## src/rtl/popcount_seq_if.sv

```systemverilog
// Handshake bundle for popcount_seq: word-in channel with mode/abort,
// result-out channel with count and flag outputs.
interface popcount_seq_if #(
    parameter int WIDTH = 32,
    parameter int CNT_W = $clog2(WIDTH + 1)
);
    logic             in_valid;
    logic             in_ready;
    logic [WIDTH-1:0] in_data;
    logic             in_mode;
    logic             abort;
    logic             out_valid;
    logic             out_ready;
    logic [CNT_W-1:0] out_count;
    logic             out_parity;
    logic             out_all;
    logic             out_none;

    modport master (
        output in_valid, in_data, in_mode, abort, out_ready,
        input  in_ready, out_valid, out_count, out_parity, out_all, out_none
    );

    modport slave (
        input  in_valid, in_data, in_mode, abort, out_ready,
        output in_ready, out_valid, out_count, out_parity, out_all, out_none
    );
endinterface

```

## src/rtl/popcount_seq.sv

```systemverilog
// Multi-cycle population counter: counts ones (or zeros) of a WIDTH-bit word
// CHUNK bits per clock, with valid/ready handshakes and parity/all/none flags.
module popcount_seq #(
    parameter int WIDTH = 32,
    parameter int CHUNK = 4,
    parameter int CNT_W = $clog2(WIDTH + 1)
) (
    input  logic          clk,
    input  logic          rst_n,
    popcount_seq_if.slave bus
);
    localparam int N     = WIDTH / CHUNK;
    localparam int IDX_W = (N > 1) ? $clog2(N) : 1;

    typedef enum logic [1:0] {
        IDLE  = 2'd0,
        COUNT = 2'd1,
        DONE  = 2'd2
    } state_t;

    state_t           state_r;
    state_t           state_s;
    logic [WIDTH-1:0] shift_r;
    logic [CNT_W-1:0] acc_r;
    logic [IDX_W-1:0] idx_r;
    logic             parity_r;
    logic [CNT_W-1:0] out_count_r;
    logic             out_parity_r;
    logic             out_all_r;
    logic             out_none_r;
    logic             in_ready_r;
    logic             out_valid_r;
    logic             accept_s;
    logic             last_s;
    logic [CNT_W-1:0] sum_s;

    function automatic logic [CNT_W-1:0] chunk_popcount(input logic [CHUNK-1:0] bits);
        logic [CNT_W-1:0] total;
        total = {CNT_W{1'b0}};
        for (int i = 0; i < CHUNK; i++) begin
            total = total + CNT_W'(bits[i]);
        end
        return total;
    endfunction

    function automatic logic word_parity(input logic [WIDTH-1:0] word);
        return ^word;
    endfunction

    // Acceptance, last-chunk detection and the running sum for this cycle.
    always_comb begin
        accept_s = (state_r == IDLE) && bus.in_valid && !bus.abort;
        last_s   = (idx_r == IDX_W'(N - 1));
        sum_s    = acc_r + chunk_popcount(shift_r[CHUNK-1:0]);
    end

    // State register.
    always_ff @(posedge clk or negedge rst_n) begin
        if (!rst_n) begin
            state_r <= IDLE;
        end else begin
            state_r <= state_s;
        end
    end

    // Next-state logic; abort wins over both acceptance and completion.
    always_comb begin
        state_s = state_r;
        case (state_r)
            IDLE: begin
                if (accept_s) begin
                    state_s = COUNT;
                end else begin
                    state_s = IDLE;
                end
            end
            COUNT: begin
                if (bus.abort) begin
                    state_s = IDLE;
                end else if (last_s) begin
                    state_s = DONE;
                end else begin
                    state_s = COUNT;
                end
            end
            DONE: begin
                if (bus.abort || bus.out_ready) begin
                    state_s = IDLE;
                end else begin
                    state_s = DONE;
                end
            end
            default: begin
                state_s = IDLE;
            end
        endcase
    end

    // Datapath: capture, chunked accumulation and result registration.
    always_ff @(posedge clk or negedge rst_n) begin
        if (!rst_n) begin
            shift_r      <= {WIDTH{1'b0}};
            acc_r        <= {CNT_W{1'b0}};
            idx_r        <= {IDX_W{1'b0}};
            parity_r     <= 1'b0;
            out_count_r  <= {CNT_W{1'b0}};
            out_parity_r <= 1'b0;
            out_all_r    <= 1'b0;
            out_none_r   <= 1'b0;
        end else begin
            case (state_r)
                IDLE: begin
                    if (accept_s) begin
                        // Counting zeros is counting ones of the inverted word.
                        shift_r  <= bus.in_mode ? ~bus.in_data : bus.in_data;
                        acc_r    <= {CNT_W{1'b0}};
                        idx_r    <= {IDX_W{1'b0}};
                        parity_r <= word_parity(bus.in_data);
                    end
                end
                COUNT: begin
                    if (!bus.abort) begin
                        acc_r   <= sum_s;
                        shift_r <= shift_r >> CHUNK;
                        idx_r   <= idx_r + IDX_W'(1);
                        if (last_s) begin
                            out_count_r  <= sum_s;
                            out_parity_r <= parity_r;
                            out_all_r    <= (sum_s == CNT_W'(WIDTH));
                            out_none_r   <= (sum_s == {CNT_W{1'b0}});
                        end
                    end
                end
                DONE: begin
                    shift_r <= shift_r;
                end
                default: begin
                    shift_r <= shift_r;
                end
            endcase
        end
    end

    // Handshake outputs registered from the next state so they change with it.
    always_ff @(posedge clk or negedge rst_n) begin
        if (!rst_n) begin
            in_ready_r  <= 1'b1;
            out_valid_r <= 1'b0;
        end else begin
            in_ready_r  <= (state_s == IDLE);
            out_valid_r <= (state_s == DONE);
        end
    end

    assign bus.in_ready   = in_ready_r;
    assign bus.out_valid  = out_valid_r;
    assign bus.out_count  = out_count_r;
    assign bus.out_parity = out_parity_r;
    assign bus.out_all    = out_all_r;
    assign bus.out_none   = out_none_r;
endmodule
```

## src/flat_wrapper.sv

```systemverilog
// flat-port wrapper written by rule: the top's interface ports become plain ports
module popcount_seq_flat 
#(
    parameter int WIDTH = 32,
    parameter int CHUNK = 4,
    parameter int CNT_W = $clog2(WIDTH + 1)
)
  (clk, rst_n, bus_in_valid, bus_in_data, bus_in_mode, bus_abort, bus_out_ready, bus_in_ready, bus_out_valid, bus_out_count, bus_out_parity, bus_out_all, bus_out_none);
  popcount_seq_if #(.WIDTH(WIDTH), .CNT_W(CNT_W)) bus_i ();
  input  logic clk;
  input  logic rst_n;
  input wire logic [$bits(bus_i.in_valid)-1:0] bus_in_valid;
  input wire logic [$bits(bus_i.in_data)-1:0] bus_in_data;
  input wire logic [$bits(bus_i.in_mode)-1:0] bus_in_mode;
  input wire logic [$bits(bus_i.abort)-1:0] bus_abort;
  input wire logic [$bits(bus_i.out_ready)-1:0] bus_out_ready;
  output wire logic [$bits(bus_i.in_ready)-1:0] bus_in_ready;
  output wire logic [$bits(bus_i.out_valid)-1:0] bus_out_valid;
  output wire logic [$bits(bus_i.out_count)-1:0] bus_out_count;
  output wire logic [$bits(bus_i.out_parity)-1:0] bus_out_parity;
  output wire logic [$bits(bus_i.out_all)-1:0] bus_out_all;
  output wire logic [$bits(bus_i.out_none)-1:0] bus_out_none;
  assign bus_i.in_valid = bus_in_valid;
  assign bus_i.in_data = bus_in_data;
  assign bus_i.in_mode = bus_in_mode;
  assign bus_i.abort = bus_abort;
  assign bus_i.out_ready = bus_out_ready;
  assign bus_in_ready = bus_i.in_ready;
  assign bus_out_valid = bus_i.out_valid;
  assign bus_out_count = bus_i.out_count;
  assign bus_out_parity = bus_i.out_parity;
  assign bus_out_all = bus_i.out_all;
  assign bus_out_none = bus_i.out_none;
  popcount_seq #(.WIDTH(WIDTH), .CHUNK(CHUNK), .CNT_W(CNT_W)) u_core (.clk(clk), .rst_n(rst_n), .bus(bus_i));
endmodule
```

## config.mk

```make
export PLATFORM = asap7
export DESIGN_NAME = popcount_seq_flat
export DESIGN_NICKNAME = d
export VERILOG_FILES = /design/src/rtl/popcount_seq_if.sv /design/src/rtl/popcount_seq.sv /design/src/flat_wrapper.sv
export SDC_FILE = /design/constraint.sdc
export NUM_CORES = 1
export LEC_CHECK = 0
export ABC_AREA = 0
export BUFFER_PORTS_ARGS = -buffer_cell BUFx3_ASAP7_75t_R
export CAP_MARGIN = 20
export CORE_MARGIN = 2
export CORE_UTILIZATION = 35
export CORNER = TC
export DETAILED_ROUTE_END_ITERATION = 7
export PLACE_DENSITY = 0.66
export SLEW_MARGIN = 20
export SYNTH_ARGS = -nofsm -noshare
export SYNTH_HDL_FRONTEND = slang
export SYNTH_SLANG_ARGS = --single-unit
```

## constraint.sdc

```tcl
# times in ps, capacitances in fF
create_clock -name clk -period 821 [get_ports clk]
set_input_delay 164.2 -clock clk [delete_from_list [all_inputs] [get_ports clk]]
set_output_delay 164.2 -clock clk [all_outputs]
set_load 0.5 [all_outputs]
```

Word level (Yosys, flattened, before mapping)
Cells that the tools add are included.
Cells by class
  add/subtract/negate cells: 5
  $mul: 0
  divide/modulo/power cells: 0
  magnitude comparators: 0
  equality and inequality tests: 7
  shift-type cells: 0
  multiplexer cells: 15
  bitwise logic cells: 2
  reduce and logical (&&, ||, !) cells: 12
Operators with widths (number)
  $mux 32: 3
  $pmux 32 s2: 1
  $not 32->32: 1
  $reduce_xor 32->1: 1
  $add 6x1->6: 2
  $mux 6: 2
  $pmux 6 s2: 1
  $add 6x6->6: 1
  $eq 6x6->1 const B: 1
  $logic_not 6->1: 1
  $mux 2: 3
  $mux 3: 2
  $pmux 2 s3: 1
  $pmux 3 s2: 1
  $reduce_and 3->1: 2
  $eq 2x2->1 const B: 2
  $logic_not 2->1: 2
  $add 3x1->3 const B: 1
  $eq 3x3->1 const B: 1
  $add 1x1->2: 1
  $eq 2x1->1 const B: 1
  $logic_and 1x1->1: 2
  $ne 2x1->1 const B: 1
  $ne 2x2->1 const B: 1
  6 further kinds: 6
Storage, ports and cells
  bits in registers: 55
  latch bits: 0
  bits in writable memories: 0
  ROM bits: 0
  input bits: 38
  memories: 0

Logic depth before layout (Yosys ltp)
Gate-level depths: netlist of run 1.
  depth in word-level cells: 6
  mapped depth: 8
  depth with buffers taken out: 8

Worst setup path before layout of run 1
OpenSTA, ideal clock, no wires.
  path kind: register -> register
  start: register u_core.shift_r[1]
  end: register u_core.out_none_r, in the netlist u_core.bus.out_none
  setup time: 18.9 ps
  arrival time: 364.0 ps
  required time: 802.1 ps
  slack: 438.1 ps
  stages on the path, launching flop included: 9
  cell sequence: DFFASRHQNx1 > XOR2x2 > FAx1 > NOR2x1 > FAx1 > XNOR2x2 > XNOR2x2 > AND4x1 > AO22x2
On the way
  longest elaborated chain between the ends: 5
Ends and longest elaborated chain
  from (decl): RTL line popcount_seq.sv:23  | logic [WIDTH-1:0] shift_r;
  from (signal assigned): RTL line popcount_seq.sv:102  | shift_r <= {WIDTH{1'b0}};
  from (signal assigned): RTL line popcount_seq.sv:115  | shift_r <= bus.in_mode ? ~bus.in_data : bus.in_data;
  from (signal assigned): RTL line popcount_seq.sv:124  | shift_r <= shift_r >> CHUNK;
  $add 1x1->2: RTL line popcount_seq.sv:41  | total = total + CNT_W'(bits[i]);
  $add 6x1->6 (2 in series): RTL line popcount_seq.sv:41
  $add 6x6->6: RTL line popcount_seq.sv:54  | sum_s = acc_r + chunk_popcount(shift_r[CHUNK-1:0]);
  $logic_not 6->1: RTL line popcount_seq.sv:130  | out_none_r <= (sum_s == {CNT_W{1'b0}});
  to (signal assigned): RTL line popcount_seq.sv:130
  to (decl): RTL line popcount_seq.sv:30  | logic out_none_r;
No other way between the ends.
A chain may end at the register's enable or synchronous reset.

==> impl_metrics.json, run 1 <==
{
  "status": "finished clean",
  "final.period_utilization": 0.553,
  "grt_pass1_vias": 3170,
  "rsz0062_at_grt": "false",
  "clk_pin_slew_ps": 29,
  "drtIter0Drc": 82,
  "rows": 44,
  "setup_violations": 0,
  "postLayoutCoreUtil": 0.419,
  "viasPerCell": 6.20,
  "finClkSkew_ps": 3.92,
  "yosysTopAreaCell": "DFFASRHQNx1",
  "drt_first_pass_iters": 4,
  "postCtsSetupBuffers": 0,
  "startpoint_type": "register",
  "grt_max_degree": 55,
  "avgSynthCellArea_um2": 0.146,
  "final_area_um2": 60.2,
  "fin_setup_tns_ps": 0,
  "die_width_um": 16.2,
  "die_h_um": 16.2,
  "synth_compound_area_frac": 0.224,
  "cts_resized": 0,
  "hold_violations": 0,
  "insertion_delay_ps": 59,
  "cap_violations": 0,
  "synthTopCellsByArea": "DFFASRHQNx1, XNOR2x2, AO21x1",
  "cts-root-buf": "BUFx4",
  "synth.most_common_cell": "AO21x1",
  "multiInputGateArea_um2": 27.2,
  "nets": 483,
  "worstPathMaxFanout": 27,
  "syn2layout_area_growth_pct": 16.3,
  "cp.required_ps": 865,
  "cts_buffers": 5,
  "slew_headroom": 0.358,
  "grt_pass1_wl_um": 1540,
  "synth-xor-area-share": 0.217,
  "drt.antenna.violating_nets": 0,
  "final.min_clock_period_ps": 454,
  "hold_buffers": 0,
  "cts.path.max_buffers": 2,
  "drive_gt1_frac": 0.401,
  "crit_type": "reg2reg",
  "yosysUniqueCellTypes": 34,
  "power_density_nw_per_um2": 4250,
  "power_mw": 0.256,
  "drt-wirelength-per-cell_um": 1.78,
  "synth_ff_type": "DFFASRHQNx1",
  "crit_arrival_ps": 498,
  "cts_tree": "done",
  "irDropWorstVdd_mv": 1.05,
  "initial_core_util": 0.360,
  "yosysSeqAreaShare": 0.395,
  "postPlaceCellArea_um2": 59.1,
  "tightest_slew_ps": 205,
  "synth_comb_area_leader": "compound AO/OA/AOI/OAI gates",
  "ys_warn_count": 1,
  "async_reset_ff_frac": 1.00,
  "core_area_um2": 144,
  "gp_congestion": 0.526,
  "synth_common_cells": "AO21x1, DFFASRHQNx1, INVx1",
  "holdWs_ps": 57.7,
  "clock_sinks": 54,
  "crit_path_end_kind": "register",
  "ys_seq_elements": 54,
  "overflow": 0,
  "synth.top_cell.area_share": 0.395,
  "synth_area_um2": 51.8,
  "antenna_cells": 0,
  "dr_total_vias": 3297,
  "synthAdderAreaFrac": 0.00788,
  "io_buffers": 48,
  "num-fill-cells": 700,
  "syn-instance-count": 355,
  "place_hpwl_um": 713,
  "fmax_mhz": 2200,
  "grtUsageTotal": 0.0439,
  "drt-total-wl_um": 947,
  "route.detailed.drc": 0,
  "regArea_um2": 20.5,
  "holdCritPathClass": "reg2reg",
  "num_io_pins": 49,
  "yosys.area_share.simple": 0.0763,
  "p_leak_nw": 40.8,
  "htreeDepth": 2,
  "drv_slew": 0,
  "die-area_um2": 261
}
cell type report:
cell class,instances,area share
clock buffer,6,0.0114
sequential,54,0.340
tap,88,0.0426
timing repair buffer,50,0.0745
tie,54,0.0392
inverter,52,0.0385
clock inverter,2,0.00242
multi-input combinational,226,0.452
worst paths after layout:
path / from / to / slack, ps / cells past startpoint
max in group asynchronous: rst_n / u_core.bus.in_ready / 628 / 1
min: u_core.acc_r[0] / u_core.acc_r[0] / 58 / 1
max: u_core.bus.out_valid / u_core.shift_r[9] / 367 / 7
min reg2reg: u_core.acc_r[0] / u_core.acc_r[0] / 58 / 1
max reg2reg: u_core.bus.out_valid / u_core.shift_r[9] / 367 / 7
min in group asynchronous: rst_n / u_core.bus.out_count[3] / 121 / 1
layer usage:
metal / up-vias / GRT usage / wire length, um
M7: - / 0 / 0
M6: 0 / 0 / 0
M5: 0 / 0.0163 / 42
M4: 25 / 0.0128 / 69
M3: 138 / 0.0845 / 451
M2: 1850 / 0.101 / 383
M1: 1284 / - / -
logic make-up after synthesis:
logic type,count (synthesis)
AOI/OAI and AO/OA,112
other,1
and+or+nand+nor,42
DFF,54
adders and majority gates,2
xor gates and xnor gates,70
buffers and inverters,74
power breakdown:
| part | internal (mW) | total [mW] | switching, mW |
|---|---|---|---|
| registers | 0.0857 | 0.0964 | 0.0107 |
| clock network | 0.0162 | 0.0411 | 0.0249 |
| logic | 0.0634 | 0.118 | 0.0550 |
stage by stage:
step	instances	setup WS (ps)
finish	532	367
CTS	530	338
global route	532	355
floorplan	408	438
detailed placement	522	321
global placement	522	323
sequential cells by signal (all words and copies together), names as in the netlist:
signal,flops
u_core.acc_r,6
u_core.bus.in_ready,1
u_core.bus.out_all,1
u_core.bus.out_count,6
u_core.bus.out_none,1
u_core.bus.out_parity,1
u_core.bus.out_valid,1
u_core.idx_r,3
u_core.parity_r,1
u_core.shift_r,32
u_core.state_r,1
cells in the final DEF (no fill, tap or decap), types with 3 or more instances in the layout:
master and instances:
AND2x2 6, NAND2x1 14, INVx1 51, AO21x1 61, OA21x2 6, OAI22x1 7
BUFx3 48, OA211x2 28, OR3x1 3, NOR2x1 4, AND3x1 4, TIEHIx1 54
BUFx4 5, DFFASRHQNx1 54, XNOR2x2 36, OAI21x1 3, XOR2x2 32, AO22x2 5
worst max-delay path, stage by stage, from the launching register on:
cell	delay [ps]
DFFASRHQNx1	148
INVx4	20
OR4x1	78
NAND2x1	71
BUFx6f	38
BUFx6f	24
OA211x2	30
AO21x1	17
Note: power is estimated with default switching activity, not from simulation.
==> inputs of run 2 (changes only) <==
==> constraint.sdc (replaced) <==
# times in ps, capacitances in fF
create_clock -name clk -period 420 [get_ports clk]
set_input_delay 84 -clock clk [delete_from_list [all_inputs] [get_ports clk]]
set_output_delay 84 -clock clk [all_outputs]
set_load 0.5 [all_outputs]
==> run 2 against run 1 <==
Flip-flop and latch count unchanged. Clock-buffer cell count down 1. Via count increased by 1.2%. Die area unchanged. Clock skew about the same. Total power is 95% higher. Sequential power up 93%.
==> impl_metrics.json, run 2 (same netlist as run 1, synthesis figures left out) <==
{
  "status": "finished clean",
  "insertion_delay_ps": 60,
  "wl_m3_um": 443,
  "path_buf_inv": 0,
  "hold_buffers": 0,
  "cts_buffers": 5,
  "drt.antenna.violating_nets": 0,
  "multiInputGateArea_um2": 27.2,
  "num-fill-cells": 712,
  "irDropWorstVdd_mv": 2.15,
  "viasPerCell": 6.22,
  "final.min_clock_period_ps": 386,
  "largest_register_ffs": 32,
  "holdWs_ps": 42.1,
  "die-area_um2": 261,
  "worstReg2RegEnd": "u_core.bus.out_none",
  "startpoint_type": "register",
  "reg2reg_slack_ps": 34,
  "postCtsSetupBuffers": 0,
  "path_delay_family": "XOR/XNOR gates",
  "initial_core_util": 0.360,
  "drt-wirelength-per-cell_um": 1.77,
  "grt_pass1_vias": 3142,
  "regToRegStartpoint": "u_core.shift_r[1]",
  "cp.required_ps": 463,
  "core_area_um2": 144,
  "nets": 487,
  "worstPathMaxFanout": 3,
  "cts.path.max_buffers": 2,
  "place_hpwl_um": 715,
  "fin_setup_tns_ps": 0,
  "cts_resized": 0,
  "setup_violations": 0,
  "clock_sinks": 54,
  "drt_first_pass_iters": 4,
  "drt-total-wl_um": 947,
  "cts-root-buf": "BUFx4",
  "fmax_mhz": 2590,
  "route.m4.wl_um": 83,
  "grtUsageTotal": 0.0447,
  "final.period_utilization": 0.918,
  "overflow": 0,
  "power_density_nw_per_um2": 8250,
  "num_io_pins": 49,
  "top_register": "u_core.shift_r",
  "drv_slew": 0,
  "crit_path_cell_trace": "XOR2x2, FAx1, NOR2x1, FAx1, XNOR2x2, XNOR2x2, AND4x1, AO22x2",
  "die_width_um": 16.2,
  "rows": 44,
  "cap_violations": 0,
  "dr_total_vias": 3336,
  "layout_commonest_cell": "AO21x1",
  "slew_headroom": 0.465,
  "p_leak_nw": 41.0,
  "grt_max_degree": 55,
  "crit_path_end_kind": "register",
  "hold_violations": 0,
  "crit_type": "reg2reg",
  "route.detailed.drc": 0,
  "grt_pass1_wl_um": 1540,
  "htreeDepth": 2,
  "antenna_cells": 0,
  "regArea_um2": 20.5,
  "clk_pin_slew_ps": 29,
  "most-common-layout-cells": "AO21x1, BUFx3, DFFASRHQNx1, TIEHIx1, INVx1",
  "critical_path.slowest_cell": "FAx1",
  "drive_gt1_frac": 0.406,
  "finClkSkew_ps": 3.88,
  "syn2layout_area_growth_pct": 16.6,
  "cts_tree": "done",
  "wl_m2_um": 379,
  "reg2regPathDepth": 8,
  "drtIter0Drc": 124,
  "tightest_slew_ps": 171,
  "die_h_um": 16.2,
  "holdCritPathClass": "in2async",
  "gp_congestion": 0.547,
  "io_buffers": 48,
  "crit_arrival_ps": 429,
  "rsz0062_at_grt": "false",
  "cp_slowest_stage_delay_ps": 68
}
## run 2: cell types whose count changed in the layout (fill, tap and decap cells not counted)
| cell | delta |
|---|---|
| INVx4 | +2 |
| INVx3 | -1 |
| BUFx6f | -2 |
| BUFx8 | -1 |
| BUFx3 | +6 |
## run 2: per-stage QoR
step,area [um^2],utilization,cells,setup slack (ps),power [mW]
floorplan,54.1,-,408,37.1,0.394
global placement,59.6,0.415,528,48.2,0.424
detailed placement,59.6,0.415,528,41.2,0.427
CTS,60.4,0.420,536,35.5,0.501
global route,60.4,0.420,536,22.6,0.518
finish,60.4,0.420,536,34.3,0.499
## run 2: report_power, final
| part | internal [mW] | switching, mW |
|---|---|---|
| Combinational | 0.126 | 0.111 |
| Clock | 0.0251 | 0.0501 |
| Sequential | 0.168 | 0.0187 |
## run 2: worst reg2reg max path, stage delays in order, from the launching register on
cell,delay [ps]
DFFASRHQNx1,68
XOR2x2,41
FAx1,68
NOR2x1,30
FAx1,29
XNOR2x2,41
XNOR2x2,33
AND4x1,36
AO22x2,25
## run 2: worst max path at each step
stage	from	to	slack [ps]	cells past startpoint
final	u_core.shift_r[1]	u_core.bus.out_none	34	8
after global placement	u_core.shift_r[1]	u_core.bus.out_none	48	8
after CTS	u_core.shift_r[1]	u_core.bus.out_none	35	8
after floorplan	u_core.shift_r[1]	u_core.bus.out_none	37	8
after global routing	u_core.shift_r[1]	u_core.bus.out_none	23	8
after detailed placement	u_core.shift_r[1]	u_core.bus.out_none	41	8
## run 2: area by class of cell
| cell class | count | share of cell area |
|---|---|---|
| repair buffers | 54 | 0.0782 |
| flip-flops and latches | 54 | 0.339 |
| clock buffers | 5 | 0.00845 |
| multi-input cells | 226 | 0.450 |
| well taps | 88 | 0.0425 |
| tie cells | 54 | 0.0391 |
| inverters | 52 | 0.0384 |
| clock inverters | 3 | 0.00410 |
## run 2: per-layer routing
metal,GRT usage,part of all wire,up-vias
M3,0.0843,0.47,168
M4,0.0134,0.088,29
M6,0,0,0
M1,-,-,1290
M5,0.0169,0.043,0
M7,0,0,-
M2,0.104,0.40,1849
==> inputs of run 3 (changes only) <==
--- a/config.mk
+++ b/config.mk
@@ -5,7 +5,7 @@
 export SDC_FILE = /design/constraint.sdc
 export NUM_CORES = 1
 export LEC_CHECK = 0
-export ABC_AREA = 0
+export ABC_AREA = 1
 export BUFFER_PORTS_ARGS = -buffer_cell BUFx3_ASAP7_75t_R
 export CAP_MARGIN = 20
 export CORE_MARGIN = 2
==> run 3 against run 2 <==
First-iteration DRC count shrank 40%. Highest routed layer unchanged. Clock-buffer cell count grew 2. Design area grew 3.1%. Non-clock buffer count shrank 1. Global-route usage grew 0.42 points. Clock skew grew 0.40 ps. Core utilization shrank 0.22 points.
==> impl_metrics.json, run 3 <==
{
  "drt.antenna.violating_nets": 0,
  "cts_buffers": 5,
  "num-fill-cells": 735,
  "antenna_cells": 0,
  "cts.path.max_buffers": 2,
  "tightest_slew_ps": 179,
  "drv_slew": 0,
  "core_area_um2": 149,
  "clock_sinks": 54,
  "final.min_clock_period_ps": 378,
  "critical_path.slowest_cell": "FAx1",
  "ys_warn_count": 1,
  "status": "finished clean",
  "rows": 45,
  "most-common-layout-cells": "AO21x1, NOR2x1, DFFASRHQNx1, TIEHIx1, BUFx3",
  "multiInputGateArea_um2": 29.2,
  "io_buffers": 48,
  "path_buf_inv": 1,
  "hold_violations": 0,
  "cell_internal_pwr_mw": 0.423,
  "nets": 503,
  "die-area_um2": 267,
  "ys_seq_elements": 54,
  "p_clk_frac": 0.136,
  "grt_pass1_vias": 3395,
  "drt-wirelength-per-cell_um": 1.89,
  "largest_register_ffs": 32,
  "combPwrFrac": 0.506,
  "place_ws_ps": 41.1,
  "crit_top_cell": "OAI21x1",
  "place_hpwl_um": 759,
  "postCtsSetupBuffers": 0,
  "synth_ff_type": "DFFASRHQNx1",
  "synth_common_cells": "AO21x1, NOR2x1, DFFASRHQNx1",
  "finalWorstSetupSlack_ps": 42.4,
  "drt_first_pass_iters": 2,
  "async_reset_ff_frac": 1.00,
  "top_register": "u_core.shift_r",
  "clk_pin_slew_ps": 31,
  "p_sw_mw": 0.262,
  "synth.most_common_cell": "AO21x1",
  "synthTopCellsByArea": "DFFASRHQNx1, XOR2x2, AO21x1",
  "hold_buffers": 0,
  "yosysTopAreaCell": "DFFASRHQNx1",
  "worstPathMaxFanout": 3,
  "p_leak_nw": 40.3,
  "cap_violations": 0,
  "cts-root-buf": "BUFx4",
  "power_density_nw_per_um2": 11000,
  "crit_path_end_kind": "register",
  "final.period_utilization": 0.899,
  "route.detailed.drc": 0,
  "slew_headroom": 0.440,
  "cp.required_ps": 464,
  "fmax_mhz": 2650,
  "syn2layout_area_growth_pct": 16.8,
  "rsz0062_at_grt": "false",
  "irDropWorstVdd_mv": 2.56,
  "die_width_um": 16.3,
  "regArea_um2": 20.5,
  "insertion_delay_ps": 61,
  "setup_violations": 0,
  "seqPwrFrac": 0.358,
  "grt_pass1_wl_um": 1690,
  "cp_slowest_stage_delay_ps": 80,
  "crit_type": "reg2reg",
  "yosysUniqueCellTypes": 35,
  "grtUsageTotal": 0.0488,
  "wl_m2_um": 414,
  "fin_setup_tns_ps": 0,
  "cts_resized": 0,
  "synth_area_um2": 53.3,
  "synth.top_cell.area_share": 0.384,
  "wl_m3_um": 498,
  "dr_total_vias": 3451,
  "avgSynthCellArea_um2": 0.144,
  "num_io_pins": 49,
  "die_h_um": 16.3,
  "power_mw": 0.686,
  "layout_commonest_cell": "AO21x1",
  "overflow": 0,
  "htreeDepth": 2,
  "crit_arrival_ps": 422,
  "power.share.switching": 0.383,
  "initial_core_util": 0.358,
  "drive_gt1_frac": 0.293,
  "gp_congestion": 0.529,
  "cts_tree": "done",
  "path_delay_family": "adder cells",
  "drtIter0Drc": 74,
  "grt_max_degree": 55,
  "holdCritPathClass": "in2async",
  "finClkSkew_ps": 4.28,
  "drt-total-wl_um": 1050,
  "yosysSeqAreaShare": 0.384,
  "viasPerCell": 6.23,
  "syn-instance-count": 369,
  "startpoint_type": "register",
  "route.m4.wl_um": 89,
  "crit_path_cell_trace": "XOR2x2, FAx1, NOR2x1, INVx1, AOI21x1, OAI21x1, NOR2x2, XOR2x1, NAND2x2, OAI21x1"
}
[run 3: logic make-up after synthesis]
family | Yosys count | share of synthesized area
AO/OA/AOI/OAI | 111 | 0.225
AND/OR/NAND/NOR | 87 | 0.154
buffers and inverters | 61 | 0.0673
flip-flops | 54 | 0.384
XOR/XNOR | 53 | 0.161
adder cells (fa/ha/maj) | 2 | 0.00766
other | 1 | 0.000820
[run 3: path summary, 6_finish.rpt]
check / startpoint / end / slack (ps) / cells after the start
min in group clk: bus_in_data[28] / u_core.shift_r[28] / 50 / 3
max in group asynchronous: rst_n / u_core.bus.in_ready / 299 / 1
min: rst_n / u_core.bus.out_all / 44 / 1
max: u_core.shift_r[1] / u_core.bus.out_all / 42 / 10
max reg2reg: u_core.shift_r[1] / u_core.bus.out_all / 42 / 10
min reg2reg: u_core.bus.out_count[5] / u_core.bus.out_count[5] / 57 / 1
[run 3: through the flow]
stage                     hold WS (ps)  area, um^2  instances  utilization
after CTS                         47.0        62.3        554        0.418
after detailed placement          59.1        61.3        546        0.411
after floorplan                   54.8        55.6        422            -
after global placement            57.4        61.3        546        0.411
after global routing              46.0        62.3        554        0.418
final                             43.9        62.3        554        0.418
[run 3: layer usage]
layer | global-route usage | vias up | share of wire
M1 | - | 1326 | -
M2 | 0.109 | 1944 | 0.40
M3 | 0.0937 | 156 | 0.48
M4 | 0.0195 | 25 | 0.085
M5 | 0.0159 | 0 | 0.041
M6 | 0 | 0 | 0
M7 | 0 | - | 0
[run 3: cell type report]
| type | count | area share |
|---|---|---|
| clock buffer | 7 | 0.0148 |
| timing repair buffer | 53 | 0.0745 |
| clock inverter | 1 | 0.00117 |
| tap | 90 | 0.0421 |
| sequential | 54 | 0.329 |
| inverter | 42 | 0.0316 |
| tie | 54 | 0.0379 |
| multi-input combinational | 253 | 0.469 |
[run 3: power groups by stage]
stage	clock [mW]	combinational [mW]	sequential, mW
finish	0.0933	0.347	0.245
global route	0.100	0.366	0.249
CTS	0.0950	0.349	0.246
detailed placement	0	0.348	0.251
global placement	0	0.345	0.249
floorplan	0	0.293	0.248
